### src/rtl/serial_audio_encoder_pkg.sv
// rtl/serial_audio_encoder_pkg.sv - shared constants and helpers for the serial audio encoder
//
// Contents:
//   SLOT_BITS, FRAME_CYCLES, CNT_W  slot width, clk128 cycles per frame, frame counter width
//   LEFT_LOAD, RIGHT_LOAD           frame counter values at which each channel's slot is loaded
//   fmt_t                           serial format encoding (FMT_LJ, FMT_I2S)
//   slot_is_left()                  lrclk channel of a slot for a given format
package serial_audio_encoder_pkg;

    localparam int SLOT_BITS    = 32;
    localparam int FRAME_CYCLES = 128;
    localparam int CNT_W        = $clog2(FRAME_CYCLES);

    localparam logic [CNT_W-1:0] LEFT_LOAD  = CNT_W'(FRAME_CYCLES - 1);
    localparam logic [CNT_W-1:0] RIGHT_LOAD = CNT_W'(FRAME_CYCLES / 2 - 1);

    typedef enum logic {
        FMT_LJ  = 1'b0,
        FMT_I2S = 1'b1
    } fmt_t;

    // I2S moves the word clock one slot ahead of the data; the 6-bit add
    // wraps slot 63 onto slot 0 so the next frame's left level appears early.
    function automatic logic slot_is_left(input fmt_t fmt, input logic [CNT_W-2:0] slot);
        logic [CNT_W-2:0] lead;
        lead = (fmt == FMT_I2S) ? slot + (CNT_W-1)'(1) : slot;
        return !lead[CNT_W-2];
    endfunction

endpackage

### src/rtl/serial_slot_shifter.sv
// rtl/serial_slot_shifter.sv - 32-bit load/shift register with a registered MSB output
//
// Ports:
//   clk128  master clock
//   reset   asynchronous active-high reset
//   load    load a new slot word (takes priority over shift)
//   shift   advance to the next bit
//   data    slot word, MSB transmitted first
//   q       current serial bit, driven from a flop
module serial_slot_shifter
    import serial_audio_encoder_pkg::*;
(
    input  logic                 clk128,
    input  logic                 reset,
    input  logic                 load,
    input  logic                 shift,
    input  logic [SLOT_BITS-1:0] data,
    output logic                 q
);

    // sr holds the bits still to be sent after the one currently on q.
    logic [SLOT_BITS-1:0] sr;

    always_ff @(posedge clk128 or posedge reset) begin
        if (reset) begin
            sr <= '0;
            q  <= 1'b0;
        end else if (load) begin
            q  <= data[SLOT_BITS-1];
            sr <= {data[SLOT_BITS-2:0], 1'b0};
        end else if (shift) begin
            q  <= sr[SLOT_BITS-1];
            sr <= {sr[SLOT_BITS-2:0], 1'b0};
        end
    end

endmodule

### src/rtl/serial_audio_encoder.sv
// rtl/serial_audio_encoder.sv - parallel L/R samples to LJ/I2S serial stream, bus master
//
// Optional feature macro: SERIAL_AUDIO_ENCODER_HOLD_EN (underrun repeats last sample
// delivered on that channel instead of sending silence).
//
// Ports:
//   clk128          master clock, 128fs
//   reset           asynchronous active-high reset
//   is_i2s          0 = left justified, 1 = I2S (sampled at frame end)
//   lrclk_polarity  0: lrclk low = left, 1: lrclk low = right (sampled at frame end)
//   i_valid         sample valid
//   i_ready         encoder can accept a sample on the expected channel
//   i_is_left       sample channel tag
//   i_audio         two's complement sample, AUDIO_WIDTH bits
//   sclk            bit clock, 64fs
//   lrclk           word clock, 1fs
//   sdout           serial data, MSB first, changes on sclk falling edge
//   is_error        one-cycle pulse: sample offered for the wrong channel
//   underrun        one-cycle pulse, aligned with the load cycle of an empty channel
module serial_audio_encoder
    import serial_audio_encoder_pkg::*;
#(
    parameter int AUDIO_WIDTH = 24
) (
    input  logic                   clk128,
    input  logic                   reset,
    input  logic                   is_i2s,
    input  logic                   lrclk_polarity,
    input  logic                   i_valid,
    output logic                   i_ready,
    input  logic                   i_is_left,
    input  logic [AUDIO_WIDTH-1:0] i_audio,
    output logic                   sclk,
    output logic                   lrclk,
    output logic                   sdout,
    output logic                   is_error,
    output logic                   underrun
);

    logic [CNT_W-1:0]       cnt, cnt_n;
    fmt_t                   fmt, fmt_n;
    logic                   pol, pol_n;
    logic [AUDIO_WIDTH-1:0] l_hold, r_hold;
    logic [AUDIO_WIDTH-1:0] l_fill, r_fill;
    logic                   l_full, r_full, expect_left;
    logic                   l_full_n, r_full_n, expect_left_n;
    logic                   load_l, load_r, accept, take_l, take_r, bad_order;
    logic [SLOT_BITS-1:0]   load_word;

    function automatic logic [SLOT_BITS-1:0] to_slot(input logic [AUDIO_WIDTH-1:0] s);
        return SLOT_BITS'(s) << (SLOT_BITS - AUDIO_WIDTH);
    endfunction

`ifdef SERIAL_AUDIO_ENCODER_HOLD_EN
    logic [AUDIO_WIDTH-1:0] l_last, r_last;

    always_ff @(posedge clk128 or posedge reset) begin
        if (reset) begin
            l_last <= '0;
            r_last <= '0;
        end else begin
            if (load_l && l_full) l_last <= l_hold;
            if (load_r && r_full) r_last <= r_hold;
        end
    end

    assign l_fill = l_last;
    assign r_fill = r_last;
`else
    assign l_fill = '0;
    assign r_fill = '0;
`endif

    always_comb begin
        cnt_n     = cnt + CNT_W'(1);
        load_l    = (cnt == LEFT_LOAD);
        load_r    = (cnt == RIGHT_LOAD);
        accept    = i_valid && i_ready;
        take_l    = accept && i_is_left && expect_left;
        take_r    = accept && !i_is_left && !expect_left;
        bad_order = accept && (i_is_left != expect_left);
        // A load empties its register before a same-cycle accept refills it,
        // so that sample waits for the next frame.
        l_full_n      = take_l || (l_full && !load_l);
        r_full_n      = take_r || (r_full && !load_r);
        expect_left_n = expect_left ^ (take_l || take_r);
        fmt_n         = load_l ? fmt_t'(is_i2s) : fmt;
        pol_n         = load_l ? lrclk_polarity : pol;
        if (load_l) begin
            load_word = l_full ? to_slot(l_hold) : to_slot(l_fill);
        end else begin
            load_word = r_full ? to_slot(r_hold) : to_slot(r_fill);
        end
    end

    // Registered outputs are computed from next-state values so that each
    // one lines up with the cycle it describes.
    always_ff @(posedge clk128 or posedge reset) begin
        if (reset) begin
            cnt         <= '0;
            fmt         <= FMT_LJ;
            pol         <= 1'b0;
            l_hold      <= '0;
            r_hold      <= '0;
            l_full      <= 1'b0;
            r_full      <= 1'b0;
            expect_left <= 1'b1;
            i_ready     <= 1'b0;
            lrclk       <= 1'b0;
            is_error    <= 1'b0;
            underrun    <= 1'b0;
        end else begin
            cnt         <= cnt_n;
            fmt         <= fmt_n;
            pol         <= pol_n;
            if (take_l) l_hold <= i_audio;
            if (take_r) r_hold <= i_audio;
            l_full      <= l_full_n;
            r_full      <= r_full_n;
            expect_left <= expect_left_n;
            i_ready     <= expect_left_n ? !l_full_n : !r_full_n;
            lrclk       <= slot_is_left(fmt_n, cnt_n[CNT_W-1:1]) ? pol_n : !pol_n;
            is_error    <= bad_order;
            underrun    <= ((cnt_n == RIGHT_LOAD) && !r_full_n) ||
                           ((cnt_n == LEFT_LOAD) && !l_full_n);
        end
    end

    assign sclk = cnt[0];

    // One shifter serves both channels: left and right slots never overlap.
    serial_slot_shifter u_shifter (
        .clk128 (clk128),
        .reset  (reset),
        .load   (load_l || load_r),
        .shift  (cnt[0]),
        .data   (load_word),
        .q      (sdout)
    );

endmodule

### config.mk
export PLATFORM = asap7
export DESIGN_NAME = serial_audio_encoder
export DESIGN_NICKNAME = d
export VERILOG_FILES = /design/src/rtl/serial_audio_encoder_pkg.sv /design/src/rtl/serial_slot_shifter.sv /design/src/rtl/serial_audio_encoder.sv
export SDC_FILE = /design/constraint.sdc
export NUM_CORES = 1
export LEC_CHECK = 0
export ABC_AREA = 1
export BUFFER_PORTS_ARGS = -buffer_cell BUFx2_ASAP7_75t_R
export CORE_UTILIZATION = 54
export CORNER = TC
export DETAILED_ROUTE_END_ITERATION = 10
export PLACE_DENSITY = 0.77
export REMOVE_ABC_BUFFERS = 1
export SLEW_MARGIN = 0
export SYNTH_ARGS = -nofsm -noshare
export SYNTH_HDL_FRONTEND = slang
export SYNTH_SLANG_ARGS = --single-unit
export TNS_END_PERCENT = 30
### constraint.sdc
# times in ps, capacitances in fF
create_clock -name clk128 -period 361 [get_ports clk128]
set_clock_uncertainty 5 [all_clocks]
set_input_delay 54.15 -clock clk128 [delete_from_list [all_inputs] [get_ports clk128]]
set_output_delay 54.15 -clock clk128 [all_outputs]
set_load 1 [all_outputs]
Word-level counts from Yosys, hierarchy flattened
Cells that the tools add are included.
- magnitude comparators: 0
- bitwise gates (word level): 1
- eq/ne operators: 5
- divide/modulo/power cells: 0
- mux-type cells: 12
- $mul: 0
- reduce and logical (&&, ||, !) cells: 23
- add/sub/neg operators: 2
- shift operators: 0
- operator list (cell ; number):
    32-bit 2-to-1 mux ; 5
    7-bit by 6-bit == test with 1-bit output, second input constant ; 2
    7-bit == test, second input constant ; 2
    1-bit logical AND ; 10
    7-bit by 1-bit adder with 7-bit output, second input constant ; 1
    1-bit logical NOT ; 7
    6-bit by 1-bit adder with 6-bit output, second input constant ; 1
    1-bit 2-to-1 mux ; 6
    6-bit 2-to-1 mux ; 1
    1-bit logical OR ; 5
    2-bit nonzero test ; 1
    1-bit inequality test ; 1
    1-bit bitwise XOR ; 1
- ROM bits: 0
- input bits: 30
- logic and storage cells: 57
- output and inout port bits: 6
- register bits after elaboration: 97
- bits in latches: 0
- memory bits (writable): 0
- memories kept: 0

Depth between registers and ports, before layout
Gate-level depths: netlist of the first run.
- word-level depth: 7
- gate-level depth with buffers: 9
- mapped depth without buffers: 8

By module
Synthesis of the first run repeated with hierarchy kept, for this count alone.
- cells, all modules: 507
- area total of the unflattened synthesis: 74.241 sq um
- by module, submodules not included (module ; area an instance (sq um) ; cells each ; times used ; seq. area each (sq um)):
    serial_audio_encoder ; 45.621 ; 295 ; 1 ; 24.261
    serial_slot_shifter ; 28.621 ; 212 ; 1 ; 12.131

Least setup slack after synthesis of the first run
OpenSTA, ideal clock, no wires.
- kind: register -> register
- start: register cnt[0]
- end: register u_shifter.sr[31]
- path buffers: 2
- data arrival time: 239.2 ps
- setup slack: 95.1 ps
- period minus slack after synthesis: 265.9 ps
- library setup time: 21.7 ps
- required time: 334.3 ps
- stages on the path, launching flop included: 9
- cells stage by stage: DFFASRHQNx1 BUFx6f NOR2x2 NAND2x1 NOR2x1 BUFx3 OA21x2 OA21x2 AOI21x1
- longest elaborated chain between the ends: 3
- elaborated cells on any way between the ends: 6
- those cells by class: 2 x eq/ne; 2 x mux; 2 x reduce/logical
- RTL lines (what ; RTL line ; text):
    start: declaration ; serial_audio_encoder.sv:40 ; logic [CNT_W-1:0] cnt, cnt_n;
    start signal: assignment ; serial_audio_encoder.sv:113 ; cnt <= cnt_n;
    7-bit == test / 7-bit by 6-bit == test with 1-bit output (equally long branches) ; serial_audio_encoder.sv:76, serial_audio_encoder.sv:77 ;
    32-bit 2-to-1 mux / 1-bit logical OR (equally long branches) ; serial_audio_encoder.sv:89, serial_audio_encoder.sv:135 ;
    32-bit 2-to-1 mux / 2-bit nonzero test (equally long branches) ; n/a ;
    end signal: assignment ; serial_slot_shifter.sv:30 ; sr <= {data[SLOT_BITS-2:0], 1'b0};
    end signal: assignment ; serial_slot_shifter.sv:33 ; sr <= {sr[SLOT_BITS-2:0], 1'b0};
    end: declaration ; serial_slot_shifter.sv:22 ; logic [SLOT_BITS-1:0] sr;
Parallel ways exist; a longest one is shown, timed or not.
A chain may end at the register's enable or synchronous reset.

Worst setup path in the final report of the first run
- start: register cnt[0]
- end: output sclk
- RTL lines (what ; RTL line ; text):
    end: declaration ; serial_audio_encoder.sv:33 ; output logic sclk,
No word-level cell between the ends.

==> run metrics, run 1 <==
pin count of the biggest net entering global routing 50; Finished Layout Cells between 600 and 700; first-pass GRT wire length roughly 1800 µm; Layout Nets roughly 560; Crit. path cell count 4; unrepaired setup endpoints after global routing no; pwr/cell area roughly 5400 nW/µm²; Fillers between 600 and 700; total power draw just under 0.4 mW; Final setup viols 0; sw frac about 27%; core area around 110 µm²; Hold Path Class primary input to register; Slew HR between 40% and 50%; DP HPWL between 700 and 800 µm; CP Cell Sequence BUFx3 > INVx1 > BUFx3 > BUFx2; Final Cell Area roughly 72 µm²; R2R setup slack ~50 ps; worst IR drop on VDD roughly 2400 µV; total of max-cap violations 0; sequential group share of total power around 54%; final hold vios 0; detail-routed via count per cell ~6.4; critical path class register to output port; clock latency on the worst-skew pair between 60 and 70 ps; Worst Path Required 302 ps; Worst Path Max Fanout 26; Period minus WS final 328 ps; Synth Instances 404; P_sw between 0.1 and 0.15 mW; CTS tree built; pins over their slew limit 0; Worst Setup EP sclk; CTS buffer count 9; placed cells between 500 and 600; Clk pwr share 40.4%; vias in the first global route 3804; post-CTS resize count 0; crit start category register; # port buffers 35; n_diodes 0; Worst-path clk slew approximately 25 ps; # DRC 0; Synth cell types 27; clock sinks about 90; DRT iter0 DRCs 94; syn_area_per_cell around 0.15 µm²; share of cells above drive strength 1 between 20% and 30%; hold_buf cts 0; grt total ovfl 0; CP endpoint kind output port; # Post-CTS Setup Buffers 0; Hold WS between 3 and 4 ps; Worst Setup SP cnt[0]; Area Growth Syn to Fin 15.9%; critical path's top delay family buffers and inverters; Core Util, Final 64.2%; num rows 39; logic gate share of total power under 10%; CTS root buffer BUFx4; DP Area between 70 and 80 µm²; I/O pin count 36; Final ANT Viol Nets 0; CTS H-tree depth 3; R2R Path End u_shifter.sr[22]; Die W roughly 13 µm; Leak around 60 nW; die area 162 µm²; DR vias 3961; first drt pass iteration count 3; wirelength, routed between 1000 and 1500 µm; max incr delay on CP 72 ps; internal power around 0.29 mW; sequential element share of the synthesized area a little over half; Die Y ~13 µm; routed length per instance ~1.8 µm; Buffers & Inverters on Critical Path 4; Tcrit/Tclk final between 90% and 100%; RR Startpoint cnt[1]; max frequency 3050 MHz; Crit-path slowest cell DFFASRHQNx1; status completed; Post-Syn Area approximately 62 µm²; Worst-Margin Slew roughly 160 ps; register bit total from synthesis 88; Initial Util a little under three fifths; RD Place Congestion 0.518; total number of yosys warnings 1; r2r worst-path depth 5; CP most frequent cell BUFx3; crit path DAT between 200 and 300 ps; Total Routing Usage GR 8.53%; Bufs on Longest Clock Path 2
[power groups by stage]
stage / Combinational, mW / Clock (mW) / Sequential, mW
after floorplan: 0.0122 / 0 / 0.219
after global placement: 0.0213 / 0 / 0.218
after detailed placement: 0.0215 / 0 / 0.218
after CTS: 0.0215 / 0.160 / 0.211
after global routing: 0.0253 / 0.169 / 0.211
final: 0.0234 / 0.159 / 0.211
[per-layer routing]
metal	global-route usage, %	wire (µm)	vias up
M1	-	-	1494
M2	20.6	415	2227
M3	16.6	538	212
M4	2.67	96	28
M5	2.28	29	0
M6	0	0	0
M7	0	0	-
[logic make-up (layout without fill, tap and decap cells)]
family | after synthesis | in the layout | share of synthesized area, %
AOI/OAI and AO/OA | 139 | 139 | 22.0
xor gates and xnor gates | 6 | 6 | 1.57
buffers and inverters | 48 | 94 | 4.86
DFF | 88 | 88 | 53.5
other | 1 | 88 | 0.0702
and+or+nand+nor | 122 | 122 | 18.0
[cell usage after synthesis]
library cell | count | area share [%]
AND2x2 | 27 | 3.8
AND4x1 | 1 | 0.16
AND5x1 | 1 | 0.19
AO21x1 | 64 | 9.0
AO21x2 | 1 | 0.16
AO32x1 | 1 | 0.19
AOI21x1 | 23 | 4.3
BUFx2 | 18 | 2.1
BUFx3 | 4 | 0.56
BUFx6f | 2 | 0.47
DFFASRHQNx1 | 88 | 54
INVx1 | 23 | 1.6
INVx3 | 1 | 0.12
NAND2x1 | 11 | 1.5
NAND2x2 | 2 | 0.47
NAND3x2 | 1 | 0.47
NOR2x1 | 62 | 8.7
NOR2x2 | 2 | 0.47
NOR3x1 | 1 | 0.26
OA21x2 | 45 | 7.4
OAI21x1 | 4 | 0.75
OAI22x1 | 1 | 0.23
OR2x2 | 2 | 0.28
OR3x1 | 12 | 1.7
TIEHIx1 | 1 | 0.070
XOR2x1 | 1 | 0.28
XOR2x2 | 5 | 1.3
[state kept, by name (all words and copies together) (netlist names)]
name / count
l_hold: 24
r_hold: 24
u_shifter.sr: 23
cnt: 7
expect_left: 1
fmt: 1
i_ready: 1
is_error: 1
l_full: 1
lrclk: 1
pol: 1
r_full: 1
u_shifter.q: 1
underrun: 1
[metrics by stage]
stage,setup slack [ps],TNS [ps]
finish,33.1,0
global placement,59.7,0
detailed placement,53.6,0
CTS,32.5,0
floorplan,-34.1,-34.1
global route,21.0,0
[cell type report]
cell class	instances	area, µm²	area share [%]
multi-input combinational	267	25.9	35.9
sequential	88	33.4	46.2
timing repair buffer	55	4.29	5.93
inverter	24	1.09	1.51
clock buffer	15	1.49	2.06
tie	88	3.85	5.33
tap	78	2.27	3.15
[layout by cell type, fill, tap and decap left out, drive strengths merged]
cell | synthesis | layout
XOR2 | 6 | 6
OR2 | 2 | 2
DFFASRHQN | 88 | 88
OAI21 | 4 | 4
OA21 | 45 | 45
OAI22 | 1 | 1
AND2 | 27 | 27
OR3 | 12 | 12
BUF | 24 | 70
AO32 | 1 | 1
AOI21 | 23 | 23
TIEHI | 1 | 88
AND5 | 1 | 1
NAND3 | 1 | 1
NOR2 | 64 | 64
AND4 | 1 | 1
NOR3 | 1 | 1
NAND2 | 13 | 13
INV | 24 | 24
AO21 | 65 | 65
[how the worst min path moves through the flow]
stage / startpoint / end / slack [ps] / depth (start not counted)
finish: i_audio[5] / r_hold[5] / 4 / 2
global route: i_audio[3] / l_hold[3] / 0.3 / 2
CTS: reset / r_hold[20] / 2 / 2
detailed placement: u_shifter.sr[30] / u_shifter.sr[30] / 54 / 1
global placement: u_shifter.sr[30] / u_shifter.sr[30] / 53 / 1
floorplan: u_shifter.sr[30] / u_shifter.sr[30] / 50 / 1
No activity file was read; power rests on OpenSTA's default activity.
==> run 2, diff against run 1 <==
- ABC_AREA: 1 -> not set
- CAP_MARGIN: not set -> 20
- PLACE_DENSITY: 0.77 -> 0.78
- SETUP_SLACK_MARGIN: not set -> 30.0
==> run 2 against run 1 <==
Against the previous run: die area shrank 2.4%; design area shrank 1.1%; first-iteration DRC count grew 13%.
==> run metrics, run 2 <==
Synth top cells by count 95 x OA21x2, 88 x DFFASRHQNx1, 51 x NAND2x1; Leak 57.1 nW (-5.0%); top_reg_cell synth DFFASRHQNx1; top post-synthesis cells by area DFFASRHQNx1 55%, OA21x2 16%, NAND2x1 7.4%, AOI22x1 5.3%, AO21x1 3.9%; RD Place Congestion 0.533 (+2.9%); Area Growth Syn to Fin 18.0%; largest area contributor in the synthesized netlist DFFASRHQNx1; Final setup viols 0 (unchanged); crit path DAT 361 ps (+93 ps); post-synth top area share 55.1% (+1.6 points); CP endpoint kind register; clock latency on the worst-skew pair 67 ps (+2 ps); Slew HR 42.6% (-6.1 points); num rows 38 (-2.6%); setup TNS 0 ps (unchanged); final hold vios 0 (unchanged); Worst Path Required 401 ps (+99 ps); # port buffers 35 (unchanged); CTS root buffer BUFx2; total of max-cap violations 0 (unchanged); total number of yosys warnings 1 (unchanged); first-pass GRT wire length 1760 µm (-2.7%); highest-count cells in the layout ignoring fill and taps 95 x OA21x2, 88 x DFFASRHQNx1, 88 x TIEHIx1; Tcrit/Tclk final 89.0% (-1.8 points); pins over their slew limit 0 (unchanged); CTS tree built; pwr/cell area 6050 nW/µm² (+11%); FFs w/ async S/R, synth 100% (unchanged); share of cells above drive strength 1 39.6% (+10 points); unrepaired setup endpoints after global routing no; Bufs on Longest Clock Path 2 (unchanged); clock sinks 88 (unchanged); total power draw 0.432 mW (+9.9%); crit start category register; core area 108 µm² (-4.0%); Synth Instances 367 (-9.2%); Die W 12.6 µm (-1.2%); DR vias 3907 (-1.4%); I/O pin count 36 (unchanged); Period minus WS final 321 ps (-6.55 ps); most common cell in the netlist OA21x2; Hold WS 11.8 ps (+8.03 ps); Hold Path Class primary input to async pin; critical path class register to register; biggest regs l_hold (24), r_hold (24), u_shifter.sr (23); routed length per instance 1.76 µm (+0.35%); CTS H-tree depth 3 (unchanged); Worst Path Max Fanout 23 (-12%); pin count of the biggest net entering global routing 54 (+8.0%); DP HPWL 654 µm (-9.1%); r2r worst-path depth 5 (unchanged); Die Y 12.6 µm (-1.2%); Layout Nets 538 (-4.4%); grt total ovfl 0 (unchanged); n_diodes 0 (unchanged); detail-routed via count per cell 6.63 (+3.0%); Worst-path clk slew 42 ps (+17 ps); Worst-Margin Slew 184 ps (+19.5 ps); Total Routing Usage GR 8.29% (-0.24 points); Final ANT Viol Nets 0 (unchanged); register bit total from synthesis 88 (unchanged); # Post-CTS Setup Buffers 0 (unchanged); commonest non-fill, non-tap cell in the layout OA21x2; Finished Layout Cells 589 (-4.2%); wirelength, routed 1040 µm (-3.9%); Initial Util 56.0% (+0.67 points); die area 158 µm² (-2.4%); sequential element share of the synthesized area 55.1% (+1.6 points); vias in the first global route 3736 (-1.8%); CTS buffer count 9 (unchanged); first drt pass iteration count 4 (+1); Post-Syn Area 60.6 µm² (-2.9%); status completed; worst IR drop on VDD 2700 µV (+10%); DRT iter0 DRCs 106 (+13%); max frequency 3110 MHz (+2.0%); # DRC 0 (unchanged); syn_area_per_cell 0.165 µm² (+6.9%); Synth cell types 24 (-11%); placed cells 546 (-7.6%)
run 2: changes by cell type after synthesis, moves of 3 or more:
cell,before,now
OR3x1,12,5
AOI21x1,23,1
NAND2x1,11,51
OR4x1,0,3
AO21x1,64,27
BUFx2,18,24
BUFx3,4,0
NOR2x1,62,4
AND2x2,27,3
OA21x2,45,95
OA211x2,0,5
AOI22x1,0,22
INVx1,23,16
XNOR2x2,0,4
run 2: power by group:
part | switching (mW) | internal [mW] | total, mW
clock | 0.0972 | 0.0665 | 0.164
sequential | 0.00625 | 0.220 | 0.226
combinational | 0.0218 | 0.0202 | 0.0421
total | 0.125 | 0.307 | 0.432
run 2: what timing repair did:
item | CTS | global route
endpoints found under the setup margin | 1 | 1
hold buffers | 27 | 0
resized for setup | 1 | 1
endpoints found under the hold margin | 51 | 0
run 2: final timing paths:
| kind | start | end | slack, ps |
|---|---|---|---|
| min | reset | is_error | 12 |
| min in group clk128 | lrclk_polarity | pol | 14 |
| max reg2reg | cnt[2] | u_shifter.sr[9] | 40 |
| max | cnt[2] | u_shifter.sr[9] | 40 |
| max in group asynchronous | reset | r_hold[1] | 226 |
| min reg2reg | u_shifter.sr[27] | u_shifter.sr[27] | 50 |
run 2: kinds of logic (layout without fill, tap and decap cells):
logic type | count (synthesis) | after routing | synth area share, %
and+or+nand+nor | 73 | 73 | 10.7
AOI/OAI and AO/OA | 154 | 154 | 27.3
other | 1 | 88 | 0.0722
buffers and inverters | 43 | 102 | 4.77
DFF | 88 | 88 | 55.1
xor gates and xnor gates | 8 | 8 | 2.12
run 2: critical path, cell delays in order (launching register included):
cell and delay (ps):
DFFASRHQNx1 76, OR4x1 50, OR2x2 36, OR3x4 70, OA211x2 45, AOI21x1 13
run 2: metrics by stage:
step                      area [µm²]  util (%)  setup slack [ps]
after CTS                       71.4      66.1              35.4
after global placement          67.8      62.8              45.1
after floorplan                 62.2         -             -91.6
after detailed placement        67.8      62.8              40.3
after global routing            71.4      66.1              29.5
final                           71.4      66.1              39.6
run 2: cell type report:
cell class	instances	area (µm²)
Fill cell	550	36.6
Sequential cell	88	33.4
Multi-Input combinational cell	235	24.3
Timing Repair Buffer	70	5.39
Tie cell	88	3.85
Tap cell	76	2.22
Clock buffer	13	1.34
Inverter	16	0.744
Clock inverter	3	0.248
run 2: per-layer routing:
layer | wire, µm | track usage [%]
M7 | 0 | 0
M6 | 0 | 0
M5 | 26 | 2.57
M4 | 110 | 2.14
M3 | 508 | 16.8
M2 | 392 | 19.3
==> run 3, diff against run 2 <==
- CELL_PAD_IN_SITES_DETAIL_PLACEMENT: not set -> 1
- CELL_PAD_IN_SITES_GLOBAL_PLACEMENT: not set -> 1
- CORE_UTILIZATION: 54 -> 45
- PLACE_DENSITY: 0.78 -> not set
- PLACE_DENSITY_LB_ADDON: not set -> 0.1
- SKIP_LAST_GASP: not set -> 1
==> run 3 against run 2 <==
Against the previous run: sequential power barely moved; register-to-register slack barely moved; via count fell by 1.9%; first-iteration DRC count fell by 7.5%; design area fell by 1.4%; global-route usage fell by 0.18 points; power rose by 0.98%.
==> run metrics, run 3 (synthesis gave the netlist of run 2 again) <==
status completed; Initial Util 46.2% (-9.8 points); Layout Nets 518 (-3.7%); Clk pwr share 38.9% (+1.0 points); n_diodes 0 (unchanged); Worst Path Max Fanout 23 (unchanged); Period minus WS final 322 ps (+0.346 ps); P_sw 0.121 mW (-3.2%); total of max-cap violations 0 (unchanged); CP endpoint kind register; # port buffers 35 (unchanged); crit path DAT 363 ps (about the same); M4 WL 69 µm (-37%); max frequency 3110 MHz (-0.11%); Setup WS post-layout 39.3 ps (-0.346 ps); share of cells above drive strength 1 36.9% (-2.7 points); Hold Path Class primary input to register; # DRC 0 (unchanged); pre-CTS WS 41.0 ps (+0.691 ps); M3 wire length 566 µm (+11%); Worst-path clk slew 26 ps (-16 ps); clock latency on the worst-skew pair 65 ps (-2 ps); unrepaired setup endpoints after global routing no; Finished Layout Cells 577 (-2.0%); sw frac 27.8% (-1.2 points); vias in the first global route 3822 (+2.3%); highest-count cells in the layout ignoring fill and taps 95 x OA21x2, 88 x DFFASRHQNx1, 88 x TIEHIx1; CTS root buffer BUFx4; grt total ovfl 0 (unchanged); placed cells 556 (+1.8%); Worst-Margin Slew 194 ps (+9.92 ps); setup TNS 0 ps (unchanged); CTS H-tree depth 3 (unchanged); RD Place Congestion 0.526 (-1.3%); logic gate share of total power 8.8% (-0.9 points); sequential group share of total power 52.3% (about the same); pin count of the biggest net entering global routing 51 (-5.6%); Die Y 13.6 µm (+8.0%); clock sinks 88 (unchanged); DR vias 3832 (-1.9%); max layer used M5; biggest regs l_hold (24), r_hold (24), u_shifter.sr (23); Total Routing Usage GR 8.11% (-0.18 points); Tcrit/Tclk final 89.1% (+0.096 points); I/O pin count 36 (unchanged); detail-routed via count per cell 6.64 (+0.12%); wirelength, routed 1120 µm (+8.0%); first drt pass iteration count 3 (-1); first-pass GRT wire length 1880 µm (+7.2%); Hold WS 5.50 ps (-6.28 ps); Die W 13.6 µm (+8.0%); Area Growth Syn to Fin 16.3%; worst IR drop on VDD 2290 µV (-15%); DP HPWL 739 µm (+13%); DRT iter0 DRCs 98 (-7.5%); Core Util, Final 53.8% (-12 points); Leak 56.4 nW (-1.3%); Worst Path Required 402 ps (about the same); pwr/cell area 6190 nW/µm² (+2.4%); crit start category register; CTS tree built; WL M2 450 µm (+15%); CTS buffer count 9 (unchanged); Bufs on Longest Clock Path 2 (unchanged); core area 131 µm² (+21%); commonest non-fill, non-tap cell in the layout OA21x2; die area 185 µm² (+17%); Final setup viols 0 (unchanged); pins over their slew limit 0 (unchanged); Slew HR 39.5% (-3.1 points); final hold vios 0 (unchanged); routed length per instance 1.94 µm (+10%); num rows 42 (+11%); internal power 0.315 mW (+2.7%); Final ANT Viol Nets 0 (unchanged); critical path class register to register
## run 3: changes by cell type in the layout (fill, tap and decap cells not counted)
| cell | delta |
|---|---|
| BUFx3 | -1 |
| INVx5 | -1 |
| BUFx8 | +1 |
| BUFx10 | -2 |
| INVx2 | -1 |
| OR3x2 | +1 |
| INVx1 | +1 |
| BUFx2 | -29 |
| BUFx6f | +3 |
| BUFx4 | +9 |
| OR3x4 | -1 |
## run 3: cell type report
cell class	count	area, µm²
tie cells	88	3.85
inverters	16	0.729
fillers	870	60.6
repair buffers	50	4.14
well taps	84	2.45
flip-flops and latches	88	33.4
clock inverters	2	0.146
multi-input cells	235	24.3
clock buffers	14	1.52
## run 3: power by group through the flow
| stage | combinational, mW | clock [mW] | sequential (mW) |
|---|---|---|---|
| 3_5_place_dp | 0.0374 | 0 | 0.235 |
| 3_3_place_gp | 0.0369 | 0 | 0.235 |
| 5_1_grt | 0.0413 | 0.182 | 0.229 |
| 4_1_cts | 0.0376 | 0.173 | 0.228 |
| 6_report | 0.0385 | 0.170 | 0.228 |
| 2_1_floorplan | 0.0273 | 0 | 0.234 |
## run 3: through the flow
stage	area (µm²)	total power, mW
2_1_floorplan	62.2	0.262
3_3_place_gp	68.4	0.272
3_5_place_dp	68.4	0.272
4_1_cts	70.1	0.439
5_1_grt	70.5	0.452
6_report	70.5	0.436
## run 3: final timing paths
path	slack (ps)	to	from	cells after the start
max in group asynchronous	241	l_hold[18]	reset	3
min in group asynchronous	11	r_hold[23]	reset	2
hold reg to reg	51	u_shifter.sr[27]	u_shifter.sr[27]	1
setup reg to reg	39	u_shifter.sr[9]	cnt[4]	5
setup / recovery	39	u_shifter.sr[9]	cnt[4]	5
hold / removal	6	r_hold[17]	i_audio[17]	2
## run 3: repair_timing
action,4_1_cts,5_1_grt
hold buffers,0,5
hold endpoints to repair,0,5
setup buffers,0,0
gates resized for setup,0,0
## run 3: worst max-delay path, stage by stage (launching register included)
cell         delay [ps]
DFFASRHQNx1          70
OR4x1                50
OR2x2                36
OR3x2                71
OA211x2              53
AOI21x1              14
## run 3: layer usage
metal / vias up / track usage [%]
M1: 1414 / -
M2: 2243 / 18.6
M3: 139 / 16.3
M4: 36 / 2.07
M5: 0 / 2.82
M6: 0 / 0
M7: - / 0
